[config.mk]
export PLATFORM = ihp-sg13g2
export DESIGN_NAME = muldiv_unit_flat
export DESIGN_NICKNAME = d
export VERILOG_FILES = /design/src/rtl/muldiv_unit_if.sv /design/src/rtl/muldiv_unit.sv /design/src/flat_wrapper.sv
export SDC_FILE = /design/constraint.sdc
export NUM_CORES = 1
export LEC_CHECK = 0
export BUFFER_PORTS_ARGS = -buffer_cell sg13g2_buf_2
export CORE_MARGIN = 24
export CORE_UTILIZATION = 50
export DETAILED_ROUTE_END_ITERATION = 10
export PLACE_DENSITY_LB_ADDON = 0.12
export SLEW_MARGIN = 15
export SYNTH_ARGS = -nofsm -noshare
export SYNTH_HDL_FRONTEND = slang
export SYNTH_SLANG_ARGS = --single-unit
[constraint.sdc]
create_clock -name clk -period 6 [get_ports clk]
set_input_delay 0.3 -clock clk [delete_from_list [all_inputs] [get_ports clk]]
set_output_delay 0.3 -clock clk [all_outputs]
set_load 0.05 [all_outputs]
[src/rtl/muldiv_unit_if.sv]
// Issue/result bundle between the EX stage and the iterative multiply/divide unit.
// The EX stage drives the master side; the unit implements the slave side.
interface muldiv_unit_if #(
    parameter int unsigned XLEN = 32
) ();
    logic            start;
    logic            flush;
    logic [2:0]      Operation;
    logic [XLEN-1:0] SrcA;
    logic [XLEN-1:0] SrcB;
    logic            busy;
    logic            done;
    logic [XLEN-1:0] Result;

    modport master (
        output start, flush, Operation, SrcA, SrcB,
        input  busy, done, Result
    );

    modport slave (
        input  start, flush, Operation, SrcA, SrcB,
        output busy, done, Result
    );
endinterface

[src/rtl/muldiv_unit.sv]
// Iterative RV32M multiply/divide unit: radix-2 shift-add multiplier and restoring divider
// sharing one 2*XLEN accumulator, with sign fix-up in a final cycle.
module muldiv_unit #(
    parameter int unsigned XLEN = 32
) (
    input logic          clk,
    input logic          reset,
    muldiv_unit_if.slave bus
);
    localparam logic [1:0] StIdle = 2'd0;
    localparam logic [1:0] StCalc = 2'd1;
    localparam logic [1:0] StFix  = 2'd2;

    localparam logic [2:0] OpMul    = 3'b000;
    localparam logic [2:0] OpMulh   = 3'b001;
    localparam logic [2:0] OpMulhsu = 3'b010;
    localparam logic [2:0] OpDiv    = 3'b100;
    localparam logic [2:0] OpRem    = 3'b110;

    localparam logic [XLEN-1:0] MinNeg = {1'b1, {(XLEN-1){1'b0}}};

    logic [1:0]        state_q, state_d;
    logic [2:0]        op_q, op_d;
    logic              neg_q, neg_d;
    logic [XLEN-1:0]   opnd_q, opnd_d;
    logic [2*XLEN-1:0] acc_q, acc_d;
    logic [5:0]        cnt_q, cnt_d;
    logic [XLEN-1:0]   result_q, result_d;
    logic              done_q, done_d;

    logic              a_signed, b_signed, sa, sb;
    logic [XLEN-1:0]   opa, opb;
    logic              div_zero, div_ovf;
    logic [XLEN:0]     add_sum, trial;
    logic [2*XLEN-1:0] mul_next, div_next, prod_fix;
    logic [XLEN-1:0]   div_sel, div_fix, fix_result;

    always_comb begin
        a_signed = (bus.Operation == OpMulh) || (bus.Operation == OpMulhsu) ||
                   (bus.Operation == OpDiv) || (bus.Operation == OpRem);
        b_signed = (bus.Operation == OpMulh) || (bus.Operation == OpDiv) ||
                   (bus.Operation == OpRem);
        sa       = a_signed & bus.SrcA[XLEN-1];
        sb       = b_signed & bus.SrcB[XLEN-1];
        opa      = sa ? -bus.SrcA : bus.SrcA;
        opb      = sb ? -bus.SrcB : bus.SrcB;
        div_zero = bus.Operation[2] && (bus.SrcB == '0);
        div_ovf  = ((bus.Operation == OpDiv) || (bus.Operation == OpRem)) &&
                   (bus.SrcA == MinNeg) && (bus.SrcB == '1);
    end

    // Multiply: add multiplicand into the upper half, shift right, keep the carry.
    // Divide: remainder:quotient shifted left; upper XLEN+1 bits form the trial remainder.
    always_comb begin
        add_sum  = {1'b0, acc_q[2*XLEN-1:XLEN]} + (acc_q[0] ? {1'b0, opnd_q} : '0);
        mul_next = {add_sum, acc_q[XLEN-1:1]};
        trial    = acc_q[2*XLEN-1:XLEN-1] - {1'b0, opnd_q};
        div_next = {trial[XLEN] ? acc_q[2*XLEN-2:XLEN-1] : trial[XLEN-1:0],
                    acc_q[XLEN-2:0], ~trial[XLEN]};
    end

    always_comb begin
        prod_fix = neg_q ? -acc_q : acc_q;
        div_sel  = op_q[1] ? acc_q[2*XLEN-1:XLEN] : acc_q[XLEN-1:0];
        div_fix  = neg_q ? -div_sel : div_sel;
        if (op_q[2]) begin
            fix_result = div_fix;
        end else if (op_q == OpMul) begin
            fix_result = prod_fix[XLEN-1:0];
        end else begin
            fix_result = prod_fix[2*XLEN-1:XLEN];
        end
    end

    always_comb begin
        state_d  = state_q;
        op_d     = op_q;
        neg_d    = neg_q;
        opnd_d   = opnd_q;
        acc_d    = acc_q;
        cnt_d    = cnt_q;
        result_d = result_q;
        done_d   = 1'b0;
        if (bus.flush) begin
            state_d = StIdle;
        end else begin
            case (state_q)
                StIdle: begin
                    if (bus.start) begin
                        if (div_zero) begin
                            result_d = bus.Operation[1] ? bus.SrcA : '1;
                            done_d   = 1'b1;
                        end else if (div_ovf) begin
                            result_d = bus.Operation[1] ? '0 : MinNeg;
                            done_d   = 1'b1;
                        end else begin
                            op_d    = bus.Operation;
                            // Remainder follows the dividend; product/quotient follow sa^sb.
                            neg_d   = ((bus.Operation == OpMulhsu) || (bus.Operation == OpRem)) ?
                                      sa : (sa ^ sb);
                            opnd_d  = bus.Operation[2] ? opb : opa;
                            acc_d   = {{XLEN{1'b0}}, bus.Operation[2] ? opa : opb};
                            cnt_d   = '0;
                            state_d = StCalc;
                        end
                    end
                end
                StCalc: begin
                    acc_d = op_q[2] ? div_next : mul_next;
                    cnt_d = cnt_q + 6'd1;
                    if (cnt_q == 6'(XLEN - 1)) begin
                        state_d = StFix;
                    end
                end
                StFix: begin
                    result_d = fix_result;
                    done_d   = 1'b1;
                    state_d  = StIdle;
                end
                default: state_d = StIdle;
            endcase
        end
    end

    always_ff @(posedge clk or negedge reset) begin
        if (!reset) begin
            state_q  <= StIdle;
            op_q     <= '0;
            neg_q    <= 1'b0;
            opnd_q   <= '0;
            acc_q    <= '0;
            cnt_q    <= '0;
            result_q <= '0;
            done_q   <= 1'b0;
        end else begin
            state_q  <= state_d;
            op_q     <= op_d;
            neg_q    <= neg_d;
            opnd_q   <= opnd_d;
            acc_q    <= acc_d;
            cnt_q    <= cnt_d;
            result_q <= result_d;
            done_q   <= done_d;
        end
    end

    assign bus.busy   = (state_q != StIdle);
    assign bus.done   = done_q;
    assign bus.Result = result_q;
endmodule

[src/flat_wrapper.sv]
// flat-port wrapper written by rule: the top's interface ports become plain ports
module muldiv_unit_flat 
#(
    parameter int unsigned XLEN = 32
)
  (clk, reset, bus_start, bus_flush, bus_Operation, bus_SrcA, bus_SrcB, bus_busy, bus_done, bus_Result);
  muldiv_unit_if #(.XLEN(XLEN)) bus_i ();
  input logic clk;
  input logic reset;
  input wire logic [$bits(bus_i.start)-1:0] bus_start;
  input wire logic [$bits(bus_i.flush)-1:0] bus_flush;
  input wire logic [$bits(bus_i.Operation)-1:0] bus_Operation;
  input wire logic [$bits(bus_i.SrcA)-1:0] bus_SrcA;
  input wire logic [$bits(bus_i.SrcB)-1:0] bus_SrcB;
  output wire logic [$bits(bus_i.busy)-1:0] bus_busy;
  output wire logic [$bits(bus_i.done)-1:0] bus_done;
  output wire logic [$bits(bus_i.Result)-1:0] bus_Result;
  assign bus_i.start = bus_start;
  assign bus_i.flush = bus_flush;
  assign bus_i.Operation = bus_Operation;
  assign bus_i.SrcA = bus_SrcA;
  assign bus_i.SrcB = bus_SrcB;
  assign bus_busy = bus_i.busy;
  assign bus_done = bus_i.done;
  assign bus_Result = bus_i.Result;
  muldiv_unit #(.XLEN(XLEN)) u_core (.clk(clk), .reset(reset), .bus(bus_i));
endmodule
Yosys cells after proc, flatten, opt, wreduce, memory -nomap -nowiden. Index checks and enable logic that the tools add are counted.

Mux-type cells: 38. Bitwise logic cells: 7. Add/sub/neg operators: 7. Equality and inequality tests: 17. Reduce and logical (&&, ||, !) cells: 20.

Operator list (count): two-way mux 32 bit (15); two-way mux 64 bit (5); case mux 64 bit (2 select lines) (1); negation 32 bit (3); == test 32 bit, second input constant (2); negation 64 bit (1); case mux 32 bit (2 select lines) (1); adder 32 x 33 -> 33 bit (1); subtractor 33 x 32 -> 33 bit (1); zero test 32 bit (1); two-way mux 6 bit (3); case mux 6 bit (2 select lines) (1); two-way mux 2 bit (5); AND reduction 5 bit (2); != test 3 bit, second input constant (3); AND reduction 4 bit (2); logical OR 1 bit (7); adder 6 x 1 -> 6 bit, second input constant (1); == test 3 bit, second input constant (2); == test 6 x 5 -> 1 bit, second input constant (1); != test 2 bit, second input constant (3); nonzero test 2 bit (3); two-way mux 1 bit (5); inverter 1 bit (4); other kinds (13) (16).

Output and inout port bits: 34. Logic and storage cells: 97. Input port bits: 71. Register bits after elaboration: 141.

Logic depth before layout (Yosys ltp). Gate-level depths: netlist of the first run.

Depth after elaboration: 11. Gate-level depth with buffers: 26. Gate-level depth less buffers: 17.

Worst setup path after synthesis of the first run. Ideal clock, no wire load.

Path kind: input to register. Start: in bus_SrcA[0]. End: reg u_core.opnd_q[10]. Stages: 25. Data required time: 5.878 ns. Setup time: 0.122 ns. Buffers on the path: 10. Setup slack: 2.836 ns. Arrival time: 3.042 ns. Cells stage by stage: buf_2 -> or4_1 -> buf_1 -> nor4_1 -> nand3_1 -> buf_1 -> or4_1 -> buf_1 -> or3_1 -> buf_1 -> or4_1 -> buf_1 -> nor3_1 -> and2_1 -> buf_1 -> nand3_1 -> or2_1 -> o21ai_1 -> o21ai_1 -> nand2_2 -> buf_8 -> or2_1 -> buf_8 -> buf_8 -> mux2_1.

Longest elaborated chain between the ends: 5.

RTL lines: start, declared (RTL line flat_wrapper.sv:13) `input wire logic [$bits(bus_i.SrcA)-1:0] bus_SrcA;`; parallel branches: the longest is 5 deep, another holds negation 32 bit; end signal, assigned (RTL line muldiv_unit.sv:139) `opnd_q <= opnd_d;`; end, declared (RTL line muldiv_unit.sv:25) `logic [XLEN-1:0] opnd_q, opnd_d;`.

Several ways; the timed one is not identified. A chain may end at the register's enable or synchronous reset.

Final worst setup path of the first run.
Start: reg u_core.opnd_q[0]. End: reg u_core.acc_q[40].

Longest elaborated chain between the ends: 4.

RTL lines: two-way mux 32 bit / subtractor 33 x 32 -> 33 bit (equally long branches) (RTL line muldiv_unit.sv:55, muldiv_unit.sv:57); adder 32 x 33 -> 33 bit / two-way mux 32 bit (equally long branches) (RTL line muldiv_unit.sv:55, muldiv_unit.sv:58); two-way mux 64 bit (*) (RTL line muldiv_unit.sv:109) `acc_d = op_q[2] ? div_next : mul_next;`; case mux 64 bit (2 select lines) (*) (RTL line muldiv_unit.sv:87) `case (state_q)`; end signal, assigned (RTL line muldiv_unit.sv:131) `acc_q <= '0;`; end signal, assigned (RTL line muldiv_unit.sv:140) `acc_q <= acc_d;`; end, declared (RTL line muldiv_unit.sv:26) `logic [2*XLEN-1:0] acc_q, acc_d;`.

Mark *: on every way between the ends. The rest lies on a longest branch, timed or not.

==> Implementation_results.wiki, run 1 <==
{| class="wikitable"
! Metric !! Value
|-
| Proportion of layout cells with a drive suffix above 1 || 6.15%
|-
| Final setup fails || 0
|-
| Max-fanout violation count || 1
|-
| Die height || 294 um
|-
| Pre-antenna DRT Iters || 5
|-
| Core area || 59300 um^2
|-
| Footprint of the multi-input gates || 19900 um^2
|-
| Diode insertion count for antenna repair || 0
|-
| CTS H-tree depth || 5
|-
| Internal cell power || 3.32 mW
|-
| FP Rows || 64
|-
| Total detailed-routing wirelength || 77.1 mm
|-
| Number of antenna violations at the first check in global routing || 0
|-
| Number of unique standard cell types used by synthesis || 35
|-
| Reg2Reg Launch Point || u_core.opnd_q[0]$_DFFE_PN0P_
|-
| Sequential fraction of the synthesis area || 22.9%
|-
| Clk Tree Root Cell || sg13g2_buf_8
|-
| Count of hold-fix buffers inserted at cts || 0
|-
| Depth of the worst register-to-register path || 19
|-
| Number of nets in the final layout || 2676
|-
| Average cell area after synthesis || 11.9 um^2
|-
| Worst slew pin tran || 986 ps
|-
| Critical Path End Type || flip-flop
|-
| Min-delay worst type || primary input to asynchronous set/reset pin
|-
| Register area || 6910 um^2
|-
| Final TNS setup || 0 ps
|-
| Total CTS buffers || 49
|-
| Worst endpoint data arrival time || 3970 ps
|-
| RSZ-0062 raised after global routing || no
|-
| Syn_nets || 2598
|-
| Area after detailed placement || 30100 um^2
|-
| Internal reg-to-reg setup slack || 2270 ps
|-
| Post-synthesis to final-layout area growth || 4.89%
|-
| Max transition margin || 60.7%
|-
| Number of global-route vias before repair || 17116
|-
| Post-route fraction of the period consumed by the critical path || 62.1%
|-
| Post-route standard cell area excluding fillers || 31600 um^2
|-
| Via density per instance || 6.68
|-
| Number of fill cells in the layout || 3536
|-
| Failing checks || max-fanout violations
|-
| Count of final hold-check violations || 0
|-
| Post-layout power || 5.44 mW
|-
| TritonCTS clock tree || done
|-
| Register clock-pin slew on the reported worst setup and hold paths || 30 ps
|-
| Die area || 86200 um^2
|-
| Buffer count from post-CTS setup fixing || 0
|-
| Total net switching power || 2.12 mW
|-
| Length of routed wiring on Metal2 || 35.3 mm
|-
| Max Slew Vio Count || 0
|-
| Maximum number of buffers from clock root to sink || 3
|-
| Detailed Place HPWL || 62.9 mm
|-
| Min Tclk post-route || 3730 ps
|-
| Top-Level Pins || 105
|-
| Global placer's final weighted congestion || 0.539
|-
| Effective utilization at floorplan || 50.8%
|-
| Combinational group share of total power || 46.7%
|-
| Number of design rule violations left after detail routing || 0
|-
| Total overflow reported by the global router || 0
|-
| Outcome || finished with violations
|-
| Type of the setup path with the least slack || flip-flop to flip-flop
|-
| Switching share of power || 38.9%
|-
| Count of synthesis-stage warnings from yosys || 1
|-
| Global-route wire length before repair || 117 mm
|-
| Number of DRC markers after the initial detailed-route iteration || 1129
|-
| Maximum clock rate || 268 MHz
|-
| Top routing layer in use || Metal5
|-
| Max Fanout on Critical Path || 8
|-
| Static leakage power || 1870 nW
|-
| Clock network fraction of design power || 21.6%
|-
| Post-Route Skew || 9.53 ps
|-
| Cells resized by post-CTS repair || 0
|-
| Power density of the placed cells || 172 nW/um^2
|-
| Detail Route Metal4 WL || 3.93 mm
|-
| Pin count of the biggest net entering global routing || 17
|-
| Share of total power in sequential cells || 31.7%
|-
| Port Buf Inserts || 104
|-
| Number of violations of the max-capacitance limit || 0
|-
| Number of well taps || 0
|-
| Gate count after technology mapping || 2527
|-
| Sum of Metal3 wire segment lengths after detailed routing || 37.8 mm
|-
| Clock latency reported for the late side of the worst-skew pair || 380 ps
|-
| Crit start category || flip-flop
|-
| Remaining antenna violation count || 0
|-
| Worst vdd rail ir drop || 4720 uV
|-
| Worst endpoint required time || 6250 ps
|-
| Total via count in the routed design || 17479
|-
| Die width || 294 um
|-
| WL/cell || 29.5 um
|-
| Global-route usage over all layers || 11.6%
|-
| Worst reg2reg endpoint || u_core.acc_q[40]$_DFFE_PN0P_
|-
| Combined area of all synthesized cells || 30200 um^2
|-
| Flip-flop and latch count after synthesis || 141
|-
| Number of sinks handled by clock tree synthesis || 141
|}
## synthesized netlist by cell type (all sizes together)
library cell | number | area [um^2]
nand3 | 75 | 680
inv | 81 | 441
and2 | 46 | 417
nor2b | 25 | 227
a21oi | 218 | 1980
and3 | 5 | 63.5
or4 | 13 | 189
nand4 | 26 | 283
xnor2 | 159 | 2310
nor2 | 255 | 1850
a221oi | 37 | 537
a21o | 33 | 419
and4 | 3 | 43.5
or2 | 47 | 426
nor3 | 66 | 606
nand3b | 10 | 127
o21ai | 305 | 2770
nand2 | 285 | 2070
nand2b | 72 | 653
a22oi | 70 | 759
buf | 340 | 2950
dfrbpq | 141 | 6910
nor4 | 32 | 403
mux2 | 107 | 1940
xor2 | 52 | 755
mux4 | 2 | 76.2
or3 | 22 | 279
## state kept, by name (all words and copies together) (netlist names)
signal	flops
u_core.acc_q	64
u_core.op_q	3
u_core.cnt_q	6
u_core.state_q	2
u_core.bus.done	1
u_core.bus.Result	32
u_core.opnd_q	32
u_core.neg_q	1
## per-stage QoR
| step | std cells | setup WS, ps | utilization, % | hold slack, ps |
|---|---|---|---|---|
| CTS | 2616 | 2340 | 53.3 | 67.3 |
| detailed placement | 2554 | 1980 | 50.7 | 275 |
| global route | 2616 | 1950 | 53.3 | 62.6 |
| floorplan | 2527 | 2840 | - | 257 |
| global placement | 2554 | 2020 | 50.7 | 273 |
| finish | 2616 | 2270 | 53.3 | 105 |
## logic make-up after synthesis
| logic type | synth area share [%] |
|---|---|
| and+or+nand+nor | 27.6 |
| AOI/OAI and AO/OA | 21.4 |
| buffers and inverters | 11.2 |
| xor gates and xnor gates | 10.2 |
| muxes | 6.69 |
| DFF | 22.9 |
## worst max-delay path: stages, from the launching register on
cell,delay (ps)
sg13g2_dfrbpq_1,240
sg13g2_nor2b_1,280
sg13g2_a221oi_1,170
sg13g2_nand4_1,130
sg13g2_a21oi_1,90
sg13g2_nor4_1,270
sg13g2_a21oi_1,150
sg13g2_o21ai_1,260
sg13g2_and2_1,200
sg13g2_a22oi_1,130
sg13g2_a221oi_1,250
sg13g2_o21ai_1,170
sg13g2_nand4_1,90
sg13g2_nand3_1,140
sg13g2_xnor2_1,260
sg13g2_buf_1,250
sg13g2_buf_1,230
sg13g2_nor2_1,90
sg13g2_xnor2_1,110
sg13g2_o21ai_1,90
## power by group through the flow
| stage | logic [mW] | clock network [mW] | registers (mW) |
|---|---|---|---|
| global route | 2.80 | 1.22 | 1.75 |
| floorplan | 2.10 | 0 | 1.56 |
| global placement | 2.46 | 0 | 1.72 |
| detailed placement | 2.49 | 0 | 1.73 |
| CTS | 2.51 | 1.17 | 1.72 |
| finish | 2.54 | 1.18 | 1.72 |
## placed cells by master (no fill, tap or decap), types with 70 or more instances in the layout
cell type,instances
sg13g2_nand2b_1,72
sg13g2_a21oi_1,217
sg13g2_nand2_1,284
sg13g2_buf_1,263
sg13g2_dfrbpq_1,141
sg13g2_buf_2,104
sg13g2_mux2_1,107
sg13g2_xnor2_1,159
sg13g2_nor2_1,255
sg13g2_a22oi_1,70
sg13g2_nand3_1,75
sg13g2_inv_1,94
sg13g2_o21ai_1,305
## routing by layer
| metal | up-vias | global-route usage, % |
|---|---|---|
| Metal1 | 8772 | - |
| Metal2 | 8065 | 26.0 |
| Metal3 | 638 | 20.4 |
| Metal4 | 4 | 0.540 |
| Metal5 | - | 0 |
## area by class of cell
cell class,instances,share of cell area (%)
clock inverter,13,0.224
clock buffer,49,4.75
multi-input combinational,1965,62.8
inverter,81,1.39
sequential,141,21.8
timing repair buffer,367,9.01
## worst max path at each step
stage,cells after the start,slack (ps),end,from
2_1_floorplan,25,2840,u_core.opnd_q[10]$_DFFE_PN0P_,bus_SrcA[0]
5_1_grt,21,1950,u_core.opnd_q[8]$_DFFE_PN0P_,bus_SrcB[0]
3_3_place_gp,21,2020,u_core.opnd_q[9]$_DFFE_PN0P_,bus_SrcB[0]
3_5_place_dp,21,1980,u_core.opnd_q[8]$_DFFE_PN0P_,bus_SrcB[0]
6_report,19,2270,u_core.acc_q[40]$_DFFE_PN0P_,u_core.opnd_q[0]$_DFFE_PN0P_
4_1_cts,19,2340,u_core.acc_q[36]$_DFFE_PN0P_,u_core.opnd_q[0]$_DFFE_PN0P_
No activity file was read; power rests on OpenSTA's default activity.
==> run 2: changes to the inputs <==
==> constraint.sdc (replaced) <==
create_clock -name clk -period 3.35 [get_ports clk]
set_input_delay 0.1675 -clock clk [delete_from_list [all_inputs] [get_ports clk]]
set_output_delay 0.1675 -clock clk [all_outputs]
set_load 0.05 [all_outputs]
==> run 2 against run 1 <==
  * Power is 81% higher
  * The flow still finishes with violations (max-fanout violations)
  * Sequential cell count unchanged
  * Critical path depth decreased by 2
  * Hold slack worse by 53 ps
  * Largest cell class unchanged
  * Combinational power grew 83%
  * Sequential share of layout area is 0.34 points lower
  * Wire length up 0.16%
  * Largest power group unchanged
  * Die area unchanged
  * Clock power is 79% higher
  * Non-clock buffer count increased by 42
  * Register-to-register slack got worse by 2100 ps
  * Clock skew hardly changed
  * Critical path type unchanged
  * Highest routed layer unchanged
==> Implementation_results.wiki, run 2 (same netlist as run 1, synthesis figures left out) <==
{| class="wikitable"
! Metric !! Value
|-
| Outcome || finished with violations
|-
| Failing checks || max-fanout violations
|-
| Register area || 6910 um^2
|-
| Number of DRC markers after the initial detailed-route iteration || 1170
|-
| Global routing Metal4 resource utilization || 0.155%
|-
| Final TNS setup || 0 ps
|-
| Most flop-heavy register || u_core.acc_q
|-
| Detailed Place HPWL || 63.1 mm
|-
| FP Rows || 64
|-
| Number of antenna violations at the first check in global routing || 0
|-
| Critical Path End Type || flip-flop
|-
| Power density of the placed cells || 307 nW/um^2
|-
| Proportion of layout cells with a drive suffix above 1 || 7.07%
|-
| Clock network fraction of design power || 21.4%
|-
| Diode insertion count for antenna repair || 0
|-
| Top-Level Pins || 105
|-
| Number of design rule violations left after detail routing || 0
|-
| Crit start category || flip-flop
|-
| Maximum number of buffers from clock root to sink || 3
|-
| Core area || 59300 um^2
|-
| Total overflow reported by the global router || 0
|-
| Port Buf Inserts || 104
|-
| Global-route usage over all layers || 11.7%
|-
| Max Fanout on Critical Path || 7
|-
| Max transition margin || 70.6%
|-
| TritonCTS clock tree || done
|-
| Global placer's final weighted congestion || 0.544
|-
| Metal2 layer usage reported by global route || 26.5%
|-
| Worst endpoint required time || 3600 ps
|-
| Number of global-route vias before repair || 17244
|-
| Pre-antenna DRT Iters || 6
|-
| Number of well taps || 0
|-
| Share of total power in sequential cells || 31.5%
|-
| Die height || 294 um
|-
| Total via count in the routed design || 17653
|-
| Effective utilization at floorplan || 50.8%
|-
| Slowest stage delay, CP || 270 ps
|-
| Top Usage Layer GRT || Metal2
|-
| Global-route wire length before repair || 118 mm
|-
| Clock latency reported for the late side of the worst-skew pair || 380 ps
|-
| Total net switching power || 3.83 mW
|-
| Clk Tree Root Cell || sg13g2_buf_8
|-
| Via density per instance || 6.64
|-
| Critical Path Slowest Stage Cell || sg13g2_or4_1
|-
| Post-Route Skew || 9.16 ps
|-
| Leading cell type in the layout, fill and taps excluded || sg13g2_o21ai_1
|-
| Number of sinks handled by clock tree synthesis || 141
|-
| Min Tclk post-route || 3160 ps
|-
| Number of violations of the max-capacitance limit || 0
|-
| Remaining antenna violation count || 0
|-
| Number of nets in the final layout || 2718
|-
| Die width || 294 um
|-
| Footprint of the multi-input gates || 19900 um^2
|-
| Worst vdd rail ir drop || 7830 uV
|-
| WL/cell || 29.0 um
|-
| Register clock-pin slew on the reported worst setup and hold paths || 30 ps
|-
| Number of fill cells in the layout || 3547
|-
| Max-fanout violation count || 1
|-
| Metal3 Track Usage GR || 20.6%
|-
| Switching share of power || 38.8%
|-
| Post-layout power || 9.87 mW
|-
| Internal cell power || 6.04 mW
|-
| Max Slew Vio Count || 0
|-
| Static leakage power || 1840 nW
|-
| Die area || 86200 um^2
|-
| Worst endpoint data arrival time || 3410 ps
|-
| Critical-path cell list || or3_1 > nor4_2 > buf_2 > and4_1 > nand2_1 > or4_1 > or3_1 > nor4_2 > nand4_1 > nor3_2 > nand2_1 > o21ai_1 > o21ai_1 > and2_1 > nor4_1 > a221oi_1 > a21oi_1
|-
| Worst slew pin tran || 737 ps
|-
| Maximum clock rate || 317 MHz
|-
| Total CTS buffers || 49
|-
| Combinational group share of total power || 47.1%
|-
| CTS H-tree depth || 5
|-
| Pin count of the biggest net entering global routing || 17
|-
| Total detailed-routing wirelength || 77.2 mm
|-
| Post-synthesis to final-layout area growth || 6.59%
|-
| Most frequent cells in the layout || sg13g2_o21ai_1 (305), sg13g2_nand2_1 (284), sg13g2_buf_1 (279)
|-
| Type of the setup path with the least slack || flip-flop to flip-flop
|-
| Post-route fraction of the period consumed by the critical path || 94.3%
|-
| RSZ-0062 raised after global routing || no
|-
| Min-delay worst type || primary input to asynchronous set/reset pin
|-
| Count of final hold-check violations || 0
|-
| Number of flip-flops in the largest register || 64
|-
| Final setup fails || 0
|}
-- run 2: layer usage --
| layer | up-vias | part of all wire, % | wire [um] |
|---|---|---|---|
| Metal1 | 8873 | - | - |
| Metal2 | 8136 | 46 | 35100 |
| Metal3 | 636 | 49 | 37900 |
| Metal4 | 8 | 5.4 | 4190 |
| Metal5 | - | 0.025 | 19 |
-- run 2: through the flow --
stage               area, um^2  instances  hold WS (ps)  utilization (%)  worst slack, ps
floorplan                30200       2527           257                -              318
global placement         30500       2592           273             51.5              153
detailed placement       30500       2592           282             51.5              105
CTS                      32100       2655          16.7             54.1              185
global route             32200       2658          17.5             54.2             13.5
finish                   32200       2658          51.4             54.2              191
-- run 2: cell type report --
cell class,instances,area share (%)
Inverter,81,1.37
Multi-Input combinational cell,1965,61.8
Timing Repair Buffer,409,10.4
Clock inverter,13,0.220
Clock buffer,49,4.68
Sequential cell,141,21.5
-- run 2: critical path, delay by kind of cell (launching register included) --
family          cells  cell delay (ps)
compound gates      4              480
buf+inv             1              140
flops               1              240
simple gates       12             2180
-- run 2: power by group through the flow --
stage                     logic, mW  clock network (mW)  registers [mW]
after floorplan                3.75                   0            2.80
after global placement         4.49                   0            3.11
after detailed placement       4.56                   0            3.12
after CTS                      4.58                2.12            3.10
after global routing           5.13                2.22            3.15
final                          4.65                2.11            3.11
-- run 2: final timing paths --
| kind | from | end | slack (ps) | cells after the start |
|---|---|---|---|---|
| min in group clk | bus_SrcA[15] | u_core.bus.Result[15]$_DFFE_PN0P_ | 100 | 5 |
| min | reset | u_core.acc_q[29]$_DFFE_PN0P_ | 50 | 1 |
| max reg2reg | u_core.acc_q[2]$_DFFE_PN0P_ | u_core.bus.Result[31]$_DFFE_PN0P_ | 190 | 17 |
| min reg2reg | u_core.opnd_q[25]$_DFFE_PN0P_ | u_core.opnd_q[25]$_DFFE_PN0P_ | 290 | 2 |
| max in group asynchronous | reset | u_core.bus.Result[1]$_DFFE_PN0P_ | 2300 | 5 |
| max | u_core.acc_q[2]$_DFFE_PN0P_ | u_core.bus.Result[31]$_DFFE_PN0P_ | 190 | 17 |
-- run 2: what timing repair did --
item / in CTS / in global routing
hold endpoints to repair: 1 / 0
endpoints found under the setup margin: 0 / 12
hold buffers: 1 / 0
setup buffers: 0 / 3
gates resized for setup: 0 / 2
